Note: the PDK is modified. The flow below ran on ASAP7 with modified .lib files, in which the cells' delays, pin capacitances and power were randomly rescaled. The results are therefore not those of the original ASAP7. The other PDK files (.lef, .gds, wire RC) are unchanged.

<file path="config.mk">
export PLATFORM = asap7
export DESIGN_NAME = btn_cond_flat
export DESIGN_NICKNAME = d
export VERILOG_FILES = /design/src/rtl/game_pkg.sv /design/src/rtl/btn_cond_if.sv /design/src/rtl/btn_chan.sv /design/src/rtl/btn_cond.sv /design/src/flat_wrapper.sv
export SDC_FILE = /design/constraint.sdc
export NUM_CORES = 1
export LEC_CHECK = 0
export BUFFER_PORTS_ARGS = -buffer_cell BUFx4_ASAP7_75t_R
export CORE_ASPECT_RATIO = 1.1
export CORE_MARGIN = 1
export CORE_UTILIZATION = 45
export CORNER = TC
export CTS_CLUSTER_SIZE = 14
export DETAILED_ROUTE_END_ITERATION = 16
export GPL_ROUTABILITY_DRIVEN = 1
export MAX_ROUTING_LAYER = M5
export PLACE_DENSITY = 0.69
export RECOVER_POWER = 100
export SETUP_SLACK_MARGIN = 10.0
export SYNTH_ARGS = -nofsm -noshare
export SYNTH_HDL_FRONTEND = slang
export SYNTH_SLANG_ARGS = --single-unit
export TC_NLDM_LIB_FILES = /design/modified/asap7sc7p5t_AO_RVT_TT_nldm_211120.lib /design/modified/asap7sc7p5t_INVBUF_RVT_TT_nldm_220122.lib /design/modified/asap7sc7p5t_OA_RVT_TT_nldm_211120.lib /design/modified/asap7sc7p5t_SIMPLE_RVT_TT_nldm_211120.lib /design/modified/asap7sc7p5t_SEQ_RVT_TT_nldm_220123.lib
export TNS_END_PERCENT = 50
</file>
<file path="constraint.sdc">
# times in ps, capacitances in fF
create_clock -name clk -period 2630 [get_ports clk]
set_input_delay 263 -clock clk [delete_from_list [all_inputs] [get_ports clk]]
set_output_delay 263 -clock clk [all_outputs]
set_load 1 [all_outputs]
</file>
<file path="src/rtl/game_pkg.sv">
// Shared game-logic constants: button channel indices and the per-channel
// auto-repeat state encoding.
package game_pkg;

  localparam int N_BTN       = 5;

  localparam int BTN_RESPAWN = 0;
  localparam int BTN_DOWN    = 1;
  localparam int BTN_LEFT    = 2;
  localparam int BTN_RIGHT   = 3;
  localparam int BTN_UP      = 4;

  typedef enum logic [1:0] {
    REP_IDLE   = 2'd0,
    REP_DELAY  = 2'd1,
    REP_REPEAT = 2'd2
  } rep_state_t;

endpackage

</file>
<file path="src/rtl/btn_cond_if.sv">
// Button bundle between the board pins and the movement stage: raw pins in,
// conditioned level and pulse vectors out.
interface btn_cond_if #(
  parameter int N_BTN = game_pkg::N_BTN
);

  logic [N_BTN-1:0] btn_raw;
  logic [N_BTN-1:0] btn_level;
  logic [N_BTN-1:0] btn_press;
  logic [N_BTN-1:0] btn_release;
  logic [N_BTN-1:0] btn_repeat;

  modport master (
    output btn_raw,
    input  btn_level, btn_press, btn_release, btn_repeat
  );

  modport slave (
    input  btn_raw,
    output btn_level, btn_press, btn_release, btn_repeat
  );

endinterface

</file>
<file path="src/rtl/btn_chan.sv">
// One button channel: two-flop synchroniser, stability-count debouncer and an
// auto-repeat FSM driven by the debounced press/release events.
module btn_chan
  import game_pkg::*;
#(
  parameter int DEBOUNCE_CYC  = 1_000_000,
  parameter int REPEAT_DELAY  = 50_000_000,
  parameter int REPEAT_PERIOD = 10_000_000
) (
  input  logic clk,
  input  logic rst,
  input  logic btn_raw,
  output logic btn_level,
  output logic btn_press,
  output logic btn_release,
  output logic btn_repeat
);

  localparam int CNT_W  = $clog2(DEBOUNCE_CYC);
  localparam int RMAX   = (REPEAT_DELAY > REPEAT_PERIOD) ? REPEAT_DELAY : REPEAT_PERIOD;
  localparam int RCNT_W = $clog2(RMAX + 1);

  localparam logic [CNT_W-1:0]  CNT_LAST    = CNT_W'(DEBOUNCE_CYC - 1);
  localparam logic [RCNT_W-1:0] DELAY_LAST  = RCNT_W'(REPEAT_DELAY - 1);
  localparam logic [RCNT_W-1:0] PERIOD_LAST = RCNT_W'(REPEAT_PERIOD - 1);

  logic              sync1_r;
  logic              sync2_r;
  logic [CNT_W-1:0]  cnt_r;
  logic [CNT_W-1:0]  cnt_s;
  logic              level_s;
  logic              press_evt_s;
  logic              release_evt_s;
  rep_state_t        state_r;
  rep_state_t        state_s;
  logic [RCNT_W-1:0] rcnt_r;
  logic [RCNT_W-1:0] rcnt_s;
  logic              repeat_s;

  // Debounce: the level flips only after the synchronised input has differed for DEBOUNCE_CYC edges
  always_comb begin
    cnt_s         = cnt_r;
    level_s       = btn_level;
    press_evt_s   = 1'b0;
    release_evt_s = 1'b0;
    if (sync2_r == btn_level) begin
      cnt_s = {CNT_W{1'b0}};
    end else if (cnt_r == CNT_LAST) begin
      cnt_s         = {CNT_W{1'b0}};
      level_s       = sync2_r;
      press_evt_s   = sync2_r;
      release_evt_s = ~sync2_r;
    end else begin
      cnt_s = cnt_r + CNT_W'(1);
    end
  end

  // Repeat FSM next state; a release beats a repeat that falls due in the same cycle
  always_comb begin
    state_s  = state_r;
    rcnt_s   = rcnt_r;
    repeat_s = 1'b0;
    case (state_r)
      REP_IDLE: begin
        rcnt_s = {RCNT_W{1'b0}};
        if (press_evt_s) begin
          repeat_s = 1'b1;
          state_s  = REP_DELAY;
        end else begin
          state_s  = REP_IDLE;
        end
      end
      REP_DELAY: begin
        if (release_evt_s) begin
          rcnt_s  = {RCNT_W{1'b0}};
          state_s = REP_IDLE;
        end else if (rcnt_r == DELAY_LAST) begin
          repeat_s = 1'b1;
          rcnt_s   = {RCNT_W{1'b0}};
          state_s  = REP_REPEAT;
        end else begin
          rcnt_s = rcnt_r + RCNT_W'(1);
        end
      end
      REP_REPEAT: begin
        if (release_evt_s) begin
          rcnt_s  = {RCNT_W{1'b0}};
          state_s = REP_IDLE;
        end else if (rcnt_r == PERIOD_LAST) begin
          repeat_s = 1'b1;
          rcnt_s   = {RCNT_W{1'b0}};
        end else begin
          rcnt_s = rcnt_r + RCNT_W'(1);
        end
      end
      default: begin
        rcnt_s  = {RCNT_W{1'b0}};
        state_s = REP_IDLE;
      end
    endcase
  end

  // All channel state and registered outputs
  always_ff @(posedge clk or posedge rst) begin
    if (rst) begin
      sync1_r     <= 1'b0;
      sync2_r     <= 1'b0;
      cnt_r       <= {CNT_W{1'b0}};
      state_r     <= REP_IDLE;
      rcnt_r      <= {RCNT_W{1'b0}};
      btn_level   <= 1'b0;
      btn_press   <= 1'b0;
      btn_release <= 1'b0;
      btn_repeat  <= 1'b0;
    end else begin
      sync1_r     <= btn_raw;
      sync2_r     <= sync1_r;
      cnt_r       <= cnt_s;
      state_r     <= state_s;
      rcnt_r      <= rcnt_s;
      btn_level   <= level_s;
      btn_press   <= press_evt_s;
      btn_release <= release_evt_s;
      btn_repeat  <= repeat_s;
    end
  end

endmodule

</file>
<file path="src/rtl/btn_cond.sv">
// Button input conditioner: N_BTN independent synchronise/debounce/auto-repeat
// channels feeding the movement stage.
module btn_cond #(
  parameter int N_BTN         = game_pkg::N_BTN,
  parameter int DEBOUNCE_CYC  = 1_000_000,
  parameter int REPEAT_DELAY  = 50_000_000,
  parameter int REPEAT_PERIOD = 10_000_000
) (
  input logic      clk,
  input logic      rst,
  btn_cond_if.slave bus
);

  logic [N_BTN-1:0] level_s;
  logic [N_BTN-1:0] press_s;
  logic [N_BTN-1:0] release_s;
  logic [N_BTN-1:0] repeat_s;

  for (genvar g = 0; g < N_BTN; g++) begin : g_chan
    btn_chan #(
      .DEBOUNCE_CYC (DEBOUNCE_CYC),
      .REPEAT_DELAY (REPEAT_DELAY),
      .REPEAT_PERIOD(REPEAT_PERIOD)
    ) u_chan (
      .clk        (clk),
      .rst        (rst),
      .btn_raw    (bus.btn_raw[g]),
      .btn_level  (level_s[g]),
      .btn_press  (press_s[g]),
      .btn_release(release_s[g]),
      .btn_repeat (repeat_s[g])
    );
  end

  assign bus.btn_level   = level_s;
  assign bus.btn_press   = press_s;
  assign bus.btn_release = release_s;
  assign bus.btn_repeat  = repeat_s;

endmodule
</file>
<file path="src/flat_wrapper.sv">
// flat-port wrapper written by rule: the top's interface ports become plain ports
module btn_cond_flat 
#(
  parameter int N_BTN         = game_pkg::N_BTN,
  parameter int DEBOUNCE_CYC  = 1_000_000,
  parameter int REPEAT_DELAY  = 50_000_000,
  parameter int REPEAT_PERIOD = 10_000_000
)
  (clk, rst, bus_btn_raw, bus_btn_level, bus_btn_press, bus_btn_release, bus_btn_repeat);
  btn_cond_if #(.N_BTN(N_BTN)) bus_i ();
  input logic clk;
  input logic rst;
  input wire logic [$bits(bus_i.btn_raw)-1:0] bus_btn_raw;
  output wire logic [$bits(bus_i.btn_level)-1:0] bus_btn_level;
  output wire logic [$bits(bus_i.btn_press)-1:0] bus_btn_press;
  output wire logic [$bits(bus_i.btn_release)-1:0] bus_btn_release;
  output wire logic [$bits(bus_i.btn_repeat)-1:0] bus_btn_repeat;
  assign bus_i.btn_raw = bus_btn_raw;
  assign bus_btn_level = bus_i.btn_level;
  assign bus_btn_press = bus_i.btn_press;
  assign bus_btn_release = bus_i.btn_release;
  assign bus_btn_repeat = bus_i.btn_repeat;
  btn_cond #(.N_BTN(N_BTN), .DEBOUNCE_CYC(DEBOUNCE_CYC), .REPEAT_DELAY(REPEAT_DELAY), .REPEAT_PERIOD(REPEAT_PERIOD)) u_core (.clk(clk), .rst(rst), .bus(bus_i));
endmodule
</file>
<file path="asap7_excerpts/config.mk">
# From asap7/config.mk (excerpt)
# The design's config.mk overrides what is set with ?=.
export DONT_USE_CELLS          = *x1p*_ASAP7* *xp*_ASAP7*
export DONT_USE_CELLS          += SDF* ICG*
export MIN_ROUTING_LAYER       ?= M2
export MIN_CLK_ROUTING_LAYER   ?= M4
export MAX_ROUTING_LAYER       ?= M7
</file>
<file path="asap7_excerpts/tech.lef">
# From asap7/lef/asap7_tech_1x_201209.lef (excerpt)
LAYER M1
  TYPE ROUTING ;
  DIRECTION VERTICAL ;
  PITCH 0.036 ;
  WIDTH 0.018 ;
END M1
LAYER M2
  TYPE ROUTING ;
  DIRECTION HORIZONTAL ;
  WIDTH 0.018 ;
  PITCH 0.045 0.036 ;
END M2
LAYER M3
  TYPE ROUTING ;
  DIRECTION VERTICAL ;
  PITCH 0.036 ;
  WIDTH 0.018 ;
END M3
LAYER M4
  TYPE ROUTING ;
  DIRECTION HORIZONTAL ;
  PITCH 0.048 ;
  WIDTH 0.024 ;
END M4
LAYER M5
  TYPE ROUTING ;
  DIRECTION VERTICAL ;
  PITCH 0.048 ;
  WIDTH 0.024 ;
END M5
LAYER M6
  TYPE ROUTING ;
  DIRECTION HORIZONTAL ;
  PITCH 0.064 ;
  WIDTH 0.032 ;
END M6
LAYER M7
  TYPE ROUTING ;
  DIRECTION VERTICAL ;
  PITCH 0.064 ;
  WIDTH 0.032 ;
  TYPE ROUTING ;
  DIRECTION VERTICAL ;
END M7
# From asap7/lef/asap7sc7p5t_28_R_1x_220121a.lef (excerpt)
SITE asap7sc7p5t
  CLASS CORE ;
  SIZE 0.054 BY 0.270 ;
END asap7sc7p5t
</file>
<file path="asap7_excerpts/setRC.tcl">
# From asap7/setRC.tcl (excerpt)
# kohm/um and fF/um, for estimates until the routed wires are extracted.
set_layer_rc -layer M2 -resistance 4.62311E-02 -capacitance 1.84542E-01
set_layer_rc -layer M3 -resistance 3.63251E-02 -capacitance 1.53955E-01
set_layer_rc -layer M4 -resistance 2.03083E-02 -capacitance 1.89434E-01
set_layer_rc -layer M5 -resistance 1.93005E-02 -capacitance 1.71593E-01
set_layer_rc -layer M6 -resistance 1.18619E-02 -capacitance 1.76146E-01
set_layer_rc -layer M7 -resistance 1.25311E-02 -capacitance 1.47030E-01
set_wire_rc -signal -resistance 3.23151E-02 -capacitance 1.73323E-01
set_wire_rc -clock -resistance 5.13971E-02 -capacitance 1.44549E-01
</file>
<file path="asap7_excerpts/modified/cells.lib">
/* modified .lib (not the original values) */
/* An excerpt, not the whole library; the values are the modified ones that the flow read. Cells:
   for some kinds of gate, the type with the most total area after synthesis of run 1. Some cells of
   the worst setup path after synthesis of run 1 are included. Some of that path's arcs have their
   delay table, with only the index points near the path's slews and loads. Of an arc's conditions,
   only those that set its delay on the path are kept. The other tables are samples, cut to their
   first index points. Units and nominal conditions, the same in each file, are given once.
   Everything else is left out. */
/* /design/modified/asap7sc7p5t_AO_RVT_TT_nldm_211120.lib (modified) */
library (asap7sc7p5t_AO_RVT_TT_nldm_211120) {
  delay_model : table_lookup;
  capacitive_load_unit (1,ff);
  leakage_power_unit : "1pW";
  time_unit : "1ps";
  voltage_unit : "1V";
  nom_voltage : 0.7;
  lu_table_template (delay_template_7x7_x1) {
    variable_1 : input_net_transition;
    variable_2 : total_output_net_capacitance;
  }
  cell (AO221x1_ASAP7_75t_R) {
    area : 0.1458;
    leakage_power () {
      value : 133.48;
    }
    pin (Y) {
      direction : output;
      function : "(A1 * A2) + (B1 * B2) + (C)";
      timing () {
        related_pin : "A1";
        timing_sense : positive_unate;
        timing_type : combinational;
        cell_rise (delay_template_7x7_x1) {
          index_1 ("5, 10");
          index_2 ("0.72, 1.44");
          values ( \
            "26.5857, 30.5368", \
            "28.0817, 32.0293" \
          );
        }
      }
    }
    pin (A1) {
      direction : input;
      capacitance : 0.349213;
      rise_capacitance : 0.344042;
      fall_capacitance : 0.349213;
    }
    pin (A2) {
      direction : input;
      capacitance : 0.323828;
      rise_capacitance : 0.32219;
      fall_capacitance : 0.323828;
    }
    pin (B1) {
      direction : input;
      capacitance : 0.383199;
      rise_capacitance : 0.383057;
      fall_capacitance : 0.383199;
    }
    pin (B2) {
      direction : input;
      capacitance : 0.358866;
      rise_capacitance : 0.358866;
      fall_capacitance : 0.35476;
    }
    pin (C) {
      direction : input;
      capacitance : 0.356427;
      rise_capacitance : 0.351686;
      fall_capacitance : 0.356427;
    }
  }
}
/* /design/modified/asap7sc7p5t_INVBUF_RVT_TT_nldm_220122.lib (modified) */
library (asap7sc7p5t_INVBUF_RVT_TT_nldm_211120) {
  lu_table_template (delay_template_7x7_x1) {
    variable_1 : input_net_transition;
    variable_2 : total_output_net_capacitance;
  }
  cell (BUFx2_ASAP7_75t_R) {
    area : 0.0729;
    leakage_power () {
      value : 242.838;
    }
    pin (Y) {
      direction : output;
      function : "A";
      timing () {
        related_pin : "A";
        timing_sense : positive_unate;
        timing_type : combinational;
        cell_fall (delay_template_7x7_x1) {
          index_1 ("10, 20, 40, 80");
          index_2 ("2.88, 5.76");
          values ( \
            "33.2113, 40.738", \
            "38.3513, 45.7822", \
            "47.7929, 55.3492", \
            "60.8389, 68.7841" \
          );
        }
      }
    }
    pin (A) {
      direction : input;
      capacitance : 0.512908;
      rise_capacitance : 0.512908;
      fall_capacitance : 0.512861;
    }
  }
  cell (INVx1_ASAP7_75t_R) {
    area : 0.04374;
    leakage_power () {
      value : 99.7597;
    }
    pin (Y) {
      direction : output;
      function : "!A";
      timing () {
        related_pin : "A";
        timing_sense : negative_unate;
        timing_type : combinational;
        cell_rise (delay_template_7x7_x1) {
          index_1 ("5, 10");
          index_2 ("0.72, 1.44");
          values ( \
            "9.11744, 12.9905", \
            "11.4832, 15.333" \
          );
        }
      }
    }
    pin (A) {
      direction : input;
      capacitance : 0.52074;
      rise_capacitance : 0.52074;
      fall_capacitance : 0.520503;
    }
  }
}
/* /design/modified/asap7sc7p5t_OA_RVT_TT_nldm_211120.lib (modified) */
library (asap7sc7p5t_OA_RVT_TT_nldm_211120) {
  lu_table_template (delay_template_7x7_x1) {
    variable_1 : input_net_transition;
    variable_2 : total_output_net_capacitance;
  }
  cell (OAI21x1_ASAP7_75t_R) {
    area : 0.11664;
    leakage_power () {
      value : 219.933;
    }
    pin (Y) {
      direction : output;
      function : "(!A1 * !A2) + (!B)";
      timing () {
        related_pin : "A1";
        timing_sense : negative_unate;
        timing_type : combinational;
        cell_rise (delay_template_7x7_x1) {
          index_1 ("5, 10");
          index_2 ("0.72, 1.44, 2.88");
          values ( \
            "9.7117, 12.3905, 17.707", \
            "11.1377, 13.8434, 19.1934" \
          );
        }
      }
    }
    pin (A1) {
      direction : input;
      capacitance : 1.0679;
      rise_capacitance : 1.0679;
      fall_capacitance : 1.05317;
    }
    pin (A2) {
      direction : input;
      capacitance : 0.914397;
      rise_capacitance : 0.914397;
      fall_capacitance : 0.914325;
    }
    pin (B) {
      direction : input;
      capacitance : 1.20066;
      rise_capacitance : 1.19861;
      fall_capacitance : 1.20066;
    }
  }
}
/* /design/modified/asap7sc7p5t_SIMPLE_RVT_TT_nldm_211120.lib (modified) */
library (asap7sc7p5t_SIMPLE_RVT_TT_nldm_211120) {
  lu_table_template (delay_template_7x7_x1) {
    variable_1 : input_net_transition;
    variable_2 : total_output_net_capacitance;
  }
  power_lut_template (power_template_7x7_x1) {
    variable_1 : input_transition_time;
    variable_2 : total_output_net_capacitance;
  }
  cell (AND2x2_ASAP7_75t_R) {
    area : 0.08748;
    pin (Y) {
      direction : output;
      function : "(A * B)";
      timing () {
        related_pin : "B";
        timing_sense : positive_unate;
        timing_type : combinational;
        cell_rise (delay_template_7x7_x1) {
          index_1 ("10, 20");
          index_2 ("1.44, 2.88");
          values ( \
            "34.5089, 40.4217", \
            "39.5078, 45.377" \
          );
        }
      }
    }
    pin (A) {
      direction : input;
      capacitance : 0.512326;
      rise_capacitance : 0.512326;
      fall_capacitance : 0.498309;
    }
    pin (B) {
      direction : input;
      capacitance : 0.557901;
      rise_capacitance : 0.557586;
      fall_capacitance : 0.557901;
    }
  }
  cell (AND3x1_ASAP7_75t_R) {
    area : 0.08748;
    leakage_power () {
      value : 99.7524;
    }
    pin (Y) {
      direction : output;
      function : "(A * B * C)";
      internal_power () {
        related_pin : "C";
        rise_power (power_template_7x7_x1) {
          index_1 ("5, 10, 20");
          index_2 ("0.72, 1.44, 2.88");
          values ( \
            "0.0730738, 0.0762614, 0.0796875", \
            "0.0706709, 0.0737124, 0.077159", \
            "0.0671283, 0.0698879, 0.0715999" \
          );
        }
      }
    }
    pin (A) {
      direction : input;
      capacitance : 0.62514;
      rise_capacitance : 0.624448;
      fall_capacitance : 0.62514;
    }
    pin (B) {
      direction : input;
      capacitance : 0.586196;
      rise_capacitance : 0.586196;
      fall_capacitance : 0.573567;
    }
    pin (C) {
      direction : input;
      capacitance : 0.585427;
      rise_capacitance : 0.585427;
      fall_capacitance : 0.571634;
    }
  }
  cell (NAND2x1_ASAP7_75t_R) {
    area : 0.08748;
    leakage_power () {
      value : 168.786;
    }
    pin (Y) {
      direction : output;
      function : "(!A) + (!B)";
      timing () {
        related_pin : "A";
        timing_sense : negative_unate;
        timing_type : combinational;
        cell_rise (delay_template_7x7_x1) {
          index_1 ("5, 10");
          index_2 ("0.72, 1.44, 2.88");
          values ( \
            "12.7638, 16.4098, 23.521", \
            "14.8738, 18.6394, 25.7269" \
          );
        }
      }
      internal_power () {
        related_pin : "B";
        rise_power (power_template_7x7_x1) {
          index_1 ("5, 10");
          index_2 ("0.72, 1.44");
          values ( \
            "0.127971, 0.133061", \
            "0.122936, 0.126925" \
          );
        }
      }
    }
    pin (A) {
      direction : input;
      capacitance : 0.802048;
      rise_capacitance : 0.802048;
      fall_capacitance : 0.772717;
    }
    pin (B) {
      direction : input;
      capacitance : 0.802168;
      rise_capacitance : 0.800963;
      fall_capacitance : 0.802168;
    }
  }
  cell (NOR2x1_ASAP7_75t_R) {
    area : 0.08748;
    leakage_power () {
      value : 164.126;
    }
    pin (Y) {
      direction : output;
      function : "(!A * !B)";
      timing () {
        related_pin : "A";
        timing_sense : negative_unate;
        timing_type : combinational;
        cell_rise (delay_template_7x7_x1) {
          index_1 ("5, 10");
          index_2 ("0.72, 1.44, 2.88");
          values ( \
            "13.3894, 17.437, 25.4109", \
            "15.5586, 19.6382, 27.6535" \
          );
        }
      }
    }
    pin (A) {
      direction : input;
      capacitance : 0.941278;
      rise_capacitance : 0.905918;
      fall_capacitance : 0.941278;
    }
    pin (B) {
      direction : input;
      capacitance : 0.956149;
      rise_capacitance : 0.956149;
      fall_capacitance : 0.953827;
    }
  }
  cell (OR3x1_ASAP7_75t_R) {
    area : 0.08748;
    leakage_power () {
      value : 105.702;
    }
    pin (Y) {
      direction : output;
      function : "(A) + (B) + (C)";
    }
    pin (A) {
      direction : input;
      capacitance : 0.449547;
      rise_capacitance : 0.449547;
      fall_capacitance : 0.447953;
    }
    pin (B) {
      direction : input;
      capacitance : 0.420327;
      rise_capacitance : 0.411725;
      fall_capacitance : 0.420327;
    }
    pin (C) {
      direction : input;
      capacitance : 0.420544;
      rise_capacitance : 0.411139;
      fall_capacitance : 0.420544;
    }
  }
  cell (OR5x1_ASAP7_75t_R) {
    area : 0.11664;
    pin (Y) {
      direction : output;
      function : "(A) + (B) + (C) + (D) + (E)";
      timing () {
        related_pin : "A";
        timing_sense : positive_unate;
        timing_type : combinational;
        cell_fall (delay_template_7x7_x1) {
          index_1 ("40, 80");
          index_2 ("1.44, 2.88, 5.76");
          values ( \
            "67.2353, 77.076, 93.4509", \
            "79.8595, 89.9088, 106.313" \
          );
        }
      }
    }
    pin (A) {
      direction : input;
      capacitance : 0.392662;
      rise_capacitance : 0.392662;
      fall_capacitance : 0.391626;
    }
    pin (B) {
      direction : input;
      capacitance : 0.356947;
      rise_capacitance : 0.348199;
      fall_capacitance : 0.356947;
    }
    pin (C) {
      direction : input;
      capacitance : 0.355685;
      rise_capacitance : 0.346685;
      fall_capacitance : 0.355685;
    }
    pin (D) {
      direction : input;
      capacitance : 0.356163;
      rise_capacitance : 0.347351;
      fall_capacitance : 0.356163;
    }
    pin (E) {
      direction : input;
      capacitance : 0.384517;
      rise_capacitance : 0.375067;
      fall_capacitance : 0.384517;
    }
  }
  cell (TIEHIx1_ASAP7_75t_R) {
    area : 0.04374;
    leakage_power () {
      value : 1.70982;
    }
    pin (H) {
      direction : output;
      function : "1";
    }
  }
  cell (XOR2x2_ASAP7_75t_R) {
    area : 0.16038;
    leakage_power () {
      value : 313.476;
    }
    pin (Y) {
      direction : output;
      function : "(A * !B) + (!A * B)";
      timing () {
        related_pin : "B";
        timing_sense : negative_unate;
        timing_type : combinational;
        when : "A";
        cell_rise (delay_template_7x7_x1) {
          index_1 ("10, 20, 40, 80");
          index_2 ("1.44, 2.88, 5.76");
          values ( \
            "54.8398, 60.9048, 71.2886", \
            "60.383, 66.4472, 76.8619", \
            "69.7851, 75.9546, 86.3626", \
            "83.2026, 89.2634, 99.6635" \
          );
        }
      }
    }
    pin (A) {
      direction : input;
      capacitance : 0.718253;
      rise_capacitance : 0.654535;
      fall_capacitance : 0.718253;
    }
    pin (B) {
      direction : input;
      capacitance : 0.758184;
      rise_capacitance : 0.758184;
      fall_capacitance : 0.752183;
    }
  }
}
/* /design/modified/asap7sc7p5t_SEQ_RVT_TT_nldm_220123.lib (modified) */
library (asap7sc7p5t_SEQ_RVT_TT_nldm_220123) {
  lu_table_template (delay_template_7x7) {
    variable_1 : input_net_transition;
    variable_2 : total_output_net_capacitance;
  }
  power_lut_template (passive_power_template_7x1) {
    variable_1 : input_transition_time;
  }
  cell (DFFASRHQNx1_ASAP7_75t_R) {
    area : 0.37908;
    leakage_power () {
      value : 349.152;
    }
    pin (QN) {
      direction : output;
      function : "IQN";
      timing () {
        related_pin : "CLK";
        timing_sense : non_unate;
        timing_type : rising_edge;
        cell_fall (delay_template_7x7) {
          index_1 ("5, 10, 20");
          index_2 ("2.88, 5.76");
          values ( \
            "86.0366, 103.226", \
            "88.2501, 105.439", \
            "92.5519, 109.744" \
          );
        }
      }
    }
    pin (CLK) {
      direction : input;
      capacitance : 0.467528;
      rise_capacitance : 0.467528;
      fall_capacitance : 0.465707;
      internal_power () {
        when : "(!D * !RESETN * !SETN * !QN)";
        rise_power (passive_power_template_7x1) {
          index_1 ("5, 10");
          values ( \
            "0.157538, 0.155824" \
          );
        }
      }
    }
    pin (D) {
      direction : input;
      capacitance : 0.567296;
      rise_capacitance : 0.567296;
      fall_capacitance : 0.564343;
    }
    pin (RESETN) {
      direction : input;
      capacitance : 0.747188;
      rise_capacitance : 0.747188;
      fall_capacitance : 0.744697;
    }
    pin (SETN) {
      direction : input;
      capacitance : 1.09024;
      rise_capacitance : 1.08801;
      fall_capacitance : 1.09024;
    }
    ff (IQN,IQNN) {
      clear : "!SETN";
      clocked_on : "CLK";
      next_state : "!D";
      preset : "!RESETN";
    }
  }
}
</file>
(results with the modified .lib)
* Word-level counts from Yosys, hierarchy flattened
Cells that the tools add are included.
Word-level totals: bits in latches 0, input port bits 7, output and inout bits 20, bits in registers 270, bits in read-only memories 0, RAM bits 0, logic and storage cells 230, memories 0
Operators by class: bitwise operators 10, reductions and logical operators 15, add/sub/neg operators 10, divide/modulo/power cells 0, eq/ne operators 40, multiply operators 0, magnitude comparators 0, mux-type cells 110, shift operators 0
Operators by type and width (count):
- 26-bit 2-to-1 mux | 20
- 26-bit one-hot mux with 2 select lines | 5
- 20-bit 2-to-1 mux | 10
- 26-bit by 1-bit adder with 26-bit output, second input constant | 5
- 26-bit by 24-bit == test with 1-bit output, second input constant | 5
- 26-bit == test, second input constant | 5
- 20-bit by 1-bit adder with 20-bit output, second input constant | 5
- 20-bit == test, second input constant | 5
- 1-bit 2-to-1 mux | 50
- 2-bit 2-to-1 mux | 15
- 2-bit one-hot mux with 3 select lines | 5
- 2-bit AND reduction | 10
- 3-bit inequality test, second input constant | 5
- 1-bit one-hot mux with 3 select lines | 5
- 2-bit by 1-bit == test with 1-bit output, second input constant | 5
- 2-bit == test, second input constant | 5
- 2-bit zero test | 5
- 2-bit inequality test, second input constant | 5
- 1-bit NOT | 10
- 1-bit == test | 5

* Logic depth before layout (Yosys ltp)
Gate-level depths: netlist of run 1.
depth in word-level cells 5, depth in mapped cells 10, depth with buffers taken out 6

* Modules after synthesis
From an unflattened synthesis of run 1, not the netlist that was laid out.
Second synthesis, totals: cell total of the unflattened synthesis 1382, area, all modules 211.220 um^2
By module, submodules not included:
- btn_chan at u_core.g_chan[0].u_chan ... | instances 4, area each 43.026 um^2, cells each 282, seq. area each 20.470 um^2
- btn_chan at u_core.g_chan[4].u_chan | instances 1, area each 39.118 um^2, cells each 254, seq. area each 20.470 um^2

* Worst setup path after synthesis of run 1
OpenSTA, ideal clock, no wires.
path kind reg-to-reg, start point reg u_core.g_chan[2].u_chan.rcnt_r[0], end point reg u_core.g_chan[2].u_chan.rcnt_r[22], required time 2600.0 ps, stages on the path, launching flop included 9, path buffers 2, slack 2084.4 ps, clock period less this slack 545.6 ps, setup time 30.0 ps, arrival time 515.5 ps, cells stage by stage DFFASRHQNx1 -> OR5x1 -> OR5x1 -> BUFx2 -> OR3x1 -> BUFx3 -> OR3x1 -> XOR2x2 -> AND2x2
On the way: longest elaborated chain between the ends 4, elaborated cells between the ends (all ways) 8, those cells by class add/sub (1); eq/ne (2); mux (5)
RTL lines:
- start: declaration | line btn_chan.sv:36 | logic [RCNT_W-1:0] rcnt_r;
- start signal: assignment | line btn_chan.sv:110 | rcnt_r <= {RCNT_W{1'b0}};
- start signal: assignment | line btn_chan.sv:120 | rcnt_r <= rcnt_s;
- 26-bit by 1-bit adder with 26-bit output (tied with other cells) | line btn_chan.sv:82, btn_chan.sv:93
- 26-bit 2-to-1 mux, on equally long branches | line btn_chan.sv:89, btn_chan.sv:77
- 26-bit 2-to-1 mux, on equally long branches | line btn_chan.sv:86, btn_chan.sv:74
- 26-bit one-hot mux with 2 select lines * | line btn_chan.sv:63 | case (state_r)
- via u_core.g_chan[2].u_chan.rcnt_s[22] | line btn_chan.sv:37 | logic [RCNT_W-1:0] rcnt_s;
Mark *: on every way through the listed nets, which the timed path passes. The rest lies on a longest branch. A chain may end at the register's enable or synchronous reset.

* Cells and area after synthesis of run 1, for the excerpt's cell types
Cells by type:
- DFFASRHQNx1 | count 270, total area 102.352 um^2
- AND3x1 | count 183, total area 16.009 um^2
- NAND2x1 | count 128, total area 11.197 um^2
- OR3x1 | count 93, total area 8.136 um^2
- XOR2x2 | count 44, total area 7.057 um^2
- AND2x2 | count 74, total area 6.474 um^2
- OAI21x1 | count 52, total area 6.065 um^2
- INVx1 | count 104, total area 4.549 um^2
- BUFx2 | count 62, total area 4.520 um^2
- OR5x1 | count 27, total area 3.149 um^2
- NOR2x1 | count 33, total area 2.887 um^2
- AO221x1 | count 5, total area 0.729 um^2
- TIEHIx1 | count 1, total area 0.044 um^2
- types not in the excerpt (19) | count 220, total area 23.897 um^2
- total | count 1296, total area 197.063 um^2

* Worst setup path after synthesis of run 1, arc by arc
OpenSTA, ideal clock, no wires.
Launch: path kind reg-to-reg, clock arrival at the launching flip-flop 0.0 ps
Arc by arc:
- DFFASRHQNx1 | arc CLK->QN, transitions rise->fall, input transition 0.0 ps, load 3.24 fF, arc delay 85.9 ps
- OR5x1 | arc A->Y, transitions fall->fall, input transition 51.7 ps, load 2.63 fF, arc delay 79.1 ps
- OR5x1 | arc E->Y, transitions fall->fall, input transition 41.0 ps, load 0.51 fF, arc delay 68.6 ps
- BUFx2 | arc A->Y, transitions fall->fall, input transition 20.3 ps, load 4.86 fF, arc delay 43.6 ps
- OR3x1 | arc B->Y, transitions fall->fall, input transition 29.8 ps, load 1.02 fF, arc delay 47.2 ps
- BUFx3 | arc A->Y, transitions fall->fall, input transition 19.6 ps, load 6.57 fF, arc delay 41.1 ps
- OR3x1 | arc B->Y, transitions fall->fall, input transition 27.6 ps, load 2.29 fF, arc delay 54.1 ps
- XOR2x2 | arc B->Y, transitions fall->rise, input transition 31.5 ps, load 0.56 fF, arc delay 62.0 ps
- AND2x2 | arc B->Y, transitions rise->rise, input transition 15.7 ps, load 0.57 fF, arc delay 33.8 ps
At the end point: arrival time 515.5 ps, required time 2600.0 ps, slack 2084.4 ps

(results with the modified .lib)
==> results of run 1 <==
cell type report:
type / instances / area, um^2 / area share
sequential: 270 / 102 / 0.468
multi-input combinational: 854 / 85.0 / 0.389
tie: 270 / 11.8 / 0.0540
clock buffer: 23 / 6.94 / 0.0318
tap: 160 / 4.67 / 0.0214
inverter: 104 / 4.55 / 0.0208
timing repair buffer: 29 / 2.87 / 0.0131
clock inverter: 1 / 0.350 / 0.00160
Yosys cell counts:
cell / number
DFFASRHQNx1: 270
AND3x1: 183
NAND2x1: 128
INVx1: 104
OR3x1: 93
AND2x2: 74
OR2x2: 64
BUFx2: 62
OAI21x1: 52
XOR2x2: 44
AND4x1: 34
NOR2x1: 33
OR4x1: 33
OR5x1: 27
AND5x1: 20
XNOR2x2: 16
OA21x2: 12
OA211x2: 7
AOI21x1: 6
AO21x1: 5
AO221x1: 5
BUFx3: 5
NOR3x1: 5
XNOR2x1: 3
AND2x4: 2
AO22x1: 2
AOI22x1: 2
AND5x2: 1
AOI211x1: 1
NAND3x1: 1
OAI22x1: 1
TIEHIx1: 1
registers in the layout, indices dropped and copies added (netlist names):
name and cells:
u_core.g_chan.u_chan.state_r 10, u_core.g_chan.u_chan.btn_release 5, u_core.g_chan.u_chan.btn_level 5, u_core.g_chan.u_chan.btn_repeat 5
u_core.g_chan.u_chan.cnt_r 100, u_core.g_chan.u_chan.btn_press 5, u_core.g_chan.u_chan.sync2_r 5, u_core.g_chan.u_chan.rcnt_r 130
u_core.g_chan.u_chan.sync1_r 5
critical path, delay by kind of cell:
kind / cells / cell delay [ps]
buf+inv: 4 / 986
power by group through the flow:
stage	Combinational, mW	Sequential, mW	Clock [mW]
after global placement	0.00780	0.0420	0
after CTS	0.00787	0.0409	0.0782
final	0.00788	0.0409	0.0766
after detailed placement	0.00785	0.0421	0
after floorplan	0.00691	0.0420	0
after global routing	0.00860	0.0409	0.0818
kinds of logic (layout without fill, tap and decap cells):
logic type,after synthesis,in the layout,synth area share
AOI/OAI and AO/OA,93,93,0.0550
xor gates and xnor gates,63,63,0.0515
buffers and inverters,171,157,0.0482
other,1,270,0.000222
and+or+nand+nor,698,698,0.326
DFF,270,270,0.519
final timing paths:
path | from | to | slack [ps]
max | rst | u_core.g_chan[1].u_chan.rcnt_r[1] | 1464
min reg2reg | u_core.g_chan[1].u_chan.sync1_r | u_core.g_chan[1].u_chan.sync2_r | 61
min in group asynchronous | rst | u_core.g_chan[4].u_chan.cnt_r[1] | 340
min | u_core.g_chan[1].u_chan.sync1_r | u_core.g_chan[1].u_chan.sync2_r | 61
max in group clk | u_core.g_chan[2].u_chan.rcnt_r[0] | u_core.g_chan[2].u_chan.rcnt_r[22] | 2049
max reg2reg | u_core.g_chan[2].u_chan.rcnt_r[0] | u_core.g_chan[2].u_chan.rcnt_r[22] | 2049
routing by layer:
metal | routed length [um] | vias to the layer above
M7 | 0 | -
M6 | 0 | 0
M5 | 62 | 0
M4 | 174 | 62
M3 | 1580 | 398
M2 | 1200 | 6948
M1 | - | 4626
==> metrics, run 1 <==
Total Wirelength 3.02 mm; Overall Power 125 uW; HP Class reg2reg; postcts setup bufs 0; commonest non-fill, non-tap cells in the layout DFFASRHQNx1, TIEHIx1, AND3x1; core footprint 430 um^2; Post-Synthesis Cells 1296; Place WS 1930 ps; row count 80; Post-Route Skew 12.1 ps; fin util 0.508; ANT nets after route 0; ranking of synthesized cells by area DFFASRHQNx1, AND3x1, NAND2x1; die height about 24 um; flops & latches, synth 270; Worst setup EP type asynchronous set/reset pin; crit-path max FO 100; Final period util 0.444; Final Hold Fails 0; CTS Sinks 270; VDD IR-drop max between 0.3 and 0.4 mV; crit path cell chain BUFx4 -> INVx1 -> BUFx2 -> BUFx2; # DRC 0; final worst path period need 1166 ps; gp weighted congestion 0.597; largest net degree at the start of global routing roughly 100; vias in the first global route 11600; Clk Latency, worst-skew pair 135 ps; Mapped Area 197 um^2; Worst Slack Setup Final around 1500 ps; Critical Path Start Type input pin; Port Buf Inserts 26; Die Area 526 um^2; Cell Count Post-Placement about 1700; total grt overflow 0; CTS Buffer Depth 3; CP peak stage delay 375 ps; Top cell by count, worst path BUFx2; M3 usage 0.148; Setup TNS 0 ps; drt pass-1 iters 4; CTS root buf BUFx8; antenna cell count 0; Ports 27; Worst Path Arrival 1331 ps; Seq pwr share 0.326; failing checks capacitance limit, slew limit; P_int 74.6 uW; sequential area share after synthesis 0.519; overall global routing resource usage 0.0909; Gate power share 0.063; Rel. slew slack -1.59; MaxCap Viol Count 1; Most Crowded Layer GR M2; setup violators final 0; wire length per cell between 1.5 and 2 um; share of cells above drive strength 1 0.175; RSZ-0062 raised after global routing false; first-pass GRT wire length 5.19 mm; post-synth top area share 0.519; H-tree Lvls 1; R2R cell count 6; Filler cells about 2200; YS warnings 1; PwrDens 574 mW/mm^2; Clk pwr share 0.611; CTS Hold Buffers Added 0; placed cell areas 212 um^2; via count 12000; design area 219 um^2; Yosys top cell by area DFFASRHQNx1; average size of a mapped cell between 0.15 and 0.2 um^2; post-CTS sizing 0; CP Data Required Time 2794 ps; sw power 50.6 uW; number of vias per cell between 7 and 8; Area Overhead vs Synth 10.9%; die width around 22 um; post-synth cell types 32; FMAX 0.857 GHz; clock slew at reported path FFs around 18 ps; Critical-path top delay cell BUFx2; Hold Slack roughly 61 ps; M2 Usage GRT 0.166; Hold Path Depth 1; switching share of power 0.404; initial cell density of the core 0.458; TritonCTS buffer count 23; final slew viol count 230; Iter 0 DRT Violations 261; final-stage net count 1559; Post-Layout Cell Count between 1500 and 2000; status finished with violations; worst-margin pin slew 829 ps; CTS tree done; WS Path Type in2async; DP HPWL 2.03 mm; Pleak between 150 and 200 nW; M4 Use GR 0.0119
Note: power is estimated with default switching activity, not from simulation.
==> inputs of run 2 (changes only) <==
- clock period: 2630 -> 1120 ps (I/O delays scaled with it)
(results with the modified .lib)
==> run 2 against run 1 <==
  * The run still ends with capacitance limit, slew limit unresolved
  * Die area unchanged
  * Combinational power up 130%
  * Global-route usage down 0.16 points
  * Non-clock buffer count up 5
  * Critical endpoint is now u_core.g_chan[2].u_chan.cnt_r[15]
==> metrics, run 2 (synthesized netlist as in run 1, its figures left out) <==
CTS root buf BUFx8 (unchanged); TritonCTS buffer count 23 (unchanged); final worst path period need between 600 and 700 ps; biggest regs u_core.g_chan.u_chan.rcnt_r (130), u_core.g_chan.u_chan.cnt_r (100), u_core.g_chan.u_chan.state_r (10) (unchanged); CP Data Required Time 1291 ps (was 2794 ps); total grt overflow 0 (unchanged); Critical-path top delay cell INVx1 (was BUFx2); Port Buf Inserts 26 (unchanged); Gate power share 0.063 (about the same); CTS tree done (unchanged); MaxCap Viol Count 1 (unchanged); die height 23.9 um (unchanged); Total Wirelength 2.99 mm (was 3.02 mm); CP peak stage delay 318 ps (was 375 ps); RSZ-0062 raised after global routing false (unchanged); Final period util 0.602; first-pass GRT wire length 5.10 mm (was 5.19 mm); overall global routing resource usage 0.0893 (was 0.0909); CTS Buffer Depth 3 (unchanged); WS Path Type in2async (unchanged); Filler cells 2129 (was 2175); Critical Path Start Type input pin (unchanged); initial cell density of the core 0.458 (unchanged); share of cells above drive strength 1 0.178 (was 0.175); Die Area 526 um^2 (unchanged); Area Overhead vs Synth 11.1% (was 10.9%); worst-margin pin slew 760 ps (was 829 ps); Ports 27 (unchanged); Setup TNS 0 ps (unchanged); Final Hold Fails 0 (unchanged); FMAX about 1.5 GHz; final slew viol count 277 (was 230); Biggest register u_core.g_chan.u_chan.rcnt_r (unchanged); die width 22.0 um (unchanged); switching share of power 0.403 (was 0.404); CTS Sinks 270 (unchanged); Sequential Area 102 um^2 (unchanged); Clk Latency, worst-skew pair 138 ps (was 135 ps); H-tree Lvls 1 (unchanged); crit-path max FO 81 (was 100); Rel. slew slack -1.38 (was -1.59); Iter 0 DRT Violations 269 (was 261); HP Class in2reg (was reg2reg); failing checks capacitance limit, slew limit (unchanged); post-CTS sizing 0 (unchanged); PwrDens 1340 mW/mm^2 (was 574 mW/mm^2); max reg flops 130 (unchanged); DP HPWL 2.01 mm (was 2.03 mm); sw power 118 uW (was 50.6 uW); crit path cell chain BUFx4 -> INVx1 -> BUFx2 (was BUFx4 -> INVx1 -> BUFx2 -> BUFx2); largest net degree at the start of global routing 82 (was 101); final-stage net count 1564 (was 1559); row count 80 (unchanged); number of vias per cell 6.99 (was 7.03); Pleak 200 nW (was 199 nW); Post-Route Skew 15.7 ps (was 12.1 ps); setup violators final 0 (unchanged); status finished with violations (unchanged); Seq pwr share 0.327 (was 0.326); drt pass-1 iters 4 (unchanged); area of the multi-input gates 85.0 um^2 (unchanged); VDD IR-drop max 0.761 mV (was 0.367 mV); ANT nets after route 0 (unchanged); Clk pwr share 0.610 (was 0.611); clock slew at reported path FFs 19 ps (was 18 ps); antenna cell count 0 (unchanged); # DRC 0 (unchanged); core footprint 430 um^2 (unchanged); wire length per cell 1.74 um (was 1.77 um); gp weighted congestion 0.584 (was 0.597); Worst Path Arrival 845 ps (was 1331 ps); Hold Slack 11.8 ps (was 60.9 ps); commonest non-fill, non-tap cells in the layout DFFASRHQNx1, TIEHIx1, AND3x1 (unchanged); vias in the first global route 11300 (was 11600); Worst setup EP type asynchronous set/reset pin (unchanged); via count 12000 (about the same); P_int 175 uW (was 74.6 uW); Overall Power 294 uW (was 125 uW)
==> run 2: what timing repair did <==
item	4_1_cts	5_1_grt
setup buffers	0	0
hold buffers	5	0
endpoints found under the hold margin	5	0
==> run 2: routing by layer <==
layer | global-route usage | vias up | wire [um]
M4 | 0.0114 | 53 | 169
M2 | 0.171 | 6915 | 1250
M5 | 0.0139 | 0 | 68
M7 | - | - | 0
M6 | - | 0 | 0
M1 | - | 4637 | -
M3 | 0.140 | 385 | 1500
==> run 2: power by group through the flow <==
stage               clock (mW)  combinational, mW  sequential (mW)
floorplan                    0             0.0160           0.0986
global placement             0             0.0183           0.0986
detailed placement           0             0.0184           0.0987
CTS                      0.183             0.0186           0.0960
global route             0.192             0.0203           0.0960
finish                   0.179             0.0185           0.0960
==> run 2: critical path, delay by kind of cell <==
kind,cells,cell delay [ps]
buffers and inverters,3,657
==> run 2: layout make-up <==
cell class              count  share of cell area
repair buffers             34              0.0148
clock buffers              23              0.0317
tie cells                 270              0.0540
clock inverters             1             0.00160
inverters                 104              0.0208
flip-flops and latches    270               0.468
multi-input cells         854               0.388
well taps                 160              0.0213
==> run 2: through the flow <==
stage,area [um^2],util,instances,worst slack (ps)
detailed placement,212,0.492,1687,544
CTS,219,0.510,1716,543
finish,219,0.509,1716,446
global placement,212,0.492,1687,550
global route,219,0.509,1716,413
floorplan,209,-,1565,21.1
==> run 2: final timing paths <==
check,startpoint,endpoint,slack (ps),cells past startpoint
setup reg to reg,u_core.g_chan[2].u_chan.rcnt_r[0],u_core.g_chan[2].u_chan.rcnt_r[22],544,6
min in group asynchronous,rst,u_core.g_chan[4].u_chan.cnt_r[1],184,2
hold / removal,bus_btn_raw[1],u_core.g_chan[1].u_chan.sync1_r,12,2
setup / recovery,rst,u_core.g_chan[2].u_chan.cnt_r[15],446,3
hold reg to reg,u_core.g_chan[3].u_chan.sync1_r,u_core.g_chan[3].u_chan.sync2_r,57,1
max in group clk,u_core.g_chan[2].u_chan.rcnt_r[0],u_core.g_chan[2].u_chan.rcnt_r[22],544,6
==> inputs of run 3 (changes only) <==
- PLACE_DENSITY: 0.69 -> 0.71
- clock period: 1120 -> 610 ps (I/O delays scaled with it)
(results with the modified .lib)
==> run 3 against run 2 <==
  * The run ends with slew limit unresolved
  * Clock skew is 3.7 ps lower
  * Global-route usage is 0.097 points higher
  * Die area stayed put
  * Register-to-register slack worse by 480 ps
  * Sequential power is 83% higher
  * Non-clock buffer count is 15 higher
==> metrics, run 3 (synthesized netlist as in run 1, its figures left out) <==
PwrDens 2440 mW/mm^2 (was 1340 mW/mm^2); TritonCTS buffer count 23 (unchanged); core footprint 430 um^2 (unchanged); commonest non-fill, non-tap cells in the layout DFFASRHQNx1, TIEHIx1, AND3x1 (unchanged); Final Hold Fails 0 (unchanged); Worst setup EP type flop (was asynchronous set/reset pin); postcts setup bufs 0 (unchanged); Worst Path Arrival 664 ps (was 845 ps); detailed-routed wire length on M4 163 um (was 169 um); via count 12000 (about the same); Port Buf Inserts 26 (unchanged); Total Wirelength 3.01 mm (was 2.99 mm); Worst Slack Setup Final 62.9 ps (was 446 ps); drt pass-1 iters 4 (unchanged); Biggest register u_core.g_chan.u_chan.rcnt_r (unchanged); WS Path Type reg2reg (was in2async); Rel. slew slack -0.258 (was -1.38); setup violators final 0 (unchanged); CTS Buffer Depth 3 (unchanged); total grt overflow 0 (unchanged); biggest regs u_core.g_chan.u_chan.rcnt_r (130), u_core.g_chan.u_chan.cnt_r (100), u_core.g_chan.u_chan.state_r (10) (unchanged); fin util 0.511 (was 0.509); max layer used M5 (unchanged); die height 23.9 um (unchanged); CTS tree done (unchanged); H-tree Lvls 1 (unchanged); HP Class in2async (was in2reg); die width 22.0 um (unchanged); CTS Hold Buffers Added 17 (was 5); Die Area 526 um^2 (unchanged); overall global routing resource usage 0.0903 (was 0.0893); final worst path period need around 550 ps; # DRC 0 (unchanged); CTS Sinks 270 (unchanged); ANT nets after route 0 (unchanged); RSZ-0062 raised after global routing false (unchanged); vias in the first global route 11500 (was 11300); Setup TNS 0 ps (unchanged); Iter 0 DRT Violations 255 (was 269); WL M3 1.58 mm (was 1.50 mm); Critical Path Start Type flop (was input pin); failing checks slew limit (was capacitance limit, slew limit); clock slew at reported path FFs 19 ps (about the same); CTS root buf BUFx8 (unchanged); gp weighted congestion 0.585 (was 0.584); largest net degree at the start of global routing 85 (was 82); antenna cell count 0 (unchanged); Pleak 202 nW (was 200 nW); crit-path max FO 26 (was 81); final slew viol count 192 (was 277); Final period util 0.897; post-CTS sizing 0 (unchanged); Clk Latency, worst-skew pair 134 ps (was 138 ps); FMAX 1.83 GHz; share of cells above drive strength 1 0.187 (was 0.178); status finished with violations (unchanged); number of vias per cell 6.94 (was 6.99); wire length per cell 1.74 um (about the same); initial cell density of the core 0.458 (unchanged); Area Overhead vs Synth 11.7% (was 11.1%); VDD IR-drop max 1.54 mV (was 0.761 mV); CP Data Required Time 727 ps (was 1291 ps); Ports 27 (unchanged); max reg flops 130 (unchanged); MaxCap Viol Count 0 (was 1); Place WS 72.2 ps (was 544 ps); final-stage net count 1579 (was 1564); row count 80 (unchanged); Post-Route Skew 11.9 ps (was 15.7 ps); worst-margin pin slew 403 ps (was 760 ps); DP HPWL 2.05 mm (was 2.01 mm); M2 wire length 1.21 mm (was 1.25 mm); first-pass GRT wire length 5.17 mm (was 5.10 mm)
run 3: cell count changes in the layout (fill, tap and decap cells not counted), sizes merged:
| cell | before | now |
|---|---|---|
| BUF | 57 | 72 |
run 3: power by group:
part | internal (mW) | switching [mW] | total [mW]
logic | 0.00634 | 0.0284 | 0.0349
clock network | 0.143 | 0.183 | 0.327
registers | 0.173 | 0.00347 | 0.176
run 3: final cells by class:
class,instances,area [um^2]
fill,2197,210
sequential,270,102
multi-input combinational,854,85.0
tie,270,11.8
clock buffer,23,6.94
tap,160,4.67
inverter,104,4.65
timing repair buffer,49,4.33
clock inverter,1,0.350
run 3: worst paths after layout:
check	from	endpoint	slack [ps]	cells after the start
worst max register to register	u_core.g_chan[0].u_chan.cnt_r[0]	u_core.g_chan[0].u_chan.rcnt_r[11]	63	6
worst max-delay path	u_core.g_chan[0].u_chan.cnt_r[0]	u_core.g_chan[0].u_chan.rcnt_r[11]	63	6
min in group clk	bus_btn_raw[4]	u_core.g_chan[4].u_chan.sync1_r	16	4
max in group asynchronous	rst	u_core.g_chan[3].u_chan.rcnt_r[16]	286	5
worst min register to register	u_core.g_chan[3].u_chan.sync1_r	u_core.g_chan[3].u_chan.sync2_r	56	1
worst min-delay path	rst	u_core.g_chan[4].u_chan.cnt_r[2]	10	4
run 3: critical path: stages (launching register included):
cell and delay [ps]:
DFFASRHQNx1 94, OR5x1 92, NOR2x1 35, AND4x1 65, AND4x1 85, AOI21x1 77
AND2x2 79
run 3: metal layers:
layer	up-vias	GRT usage
M1	4668	-
M2	6926	0.164
M3	372	0.148
M4	47	0.0108
M5	0	0.0137
M6	0	-
M7	-	-
run 3: metrics by stage:
step	power, mW	area (um^2)	hold WS (ps)	instances
floorplan	0.210	209	47.7	1565
global placement	0.215	212	61.3	1690
detailed placement	0.215	212	62.3	1690
CTS	0.546	221	8.79	1731
global route	0.565	220	7.42	1731
finish	0.538	220	9.86	1731
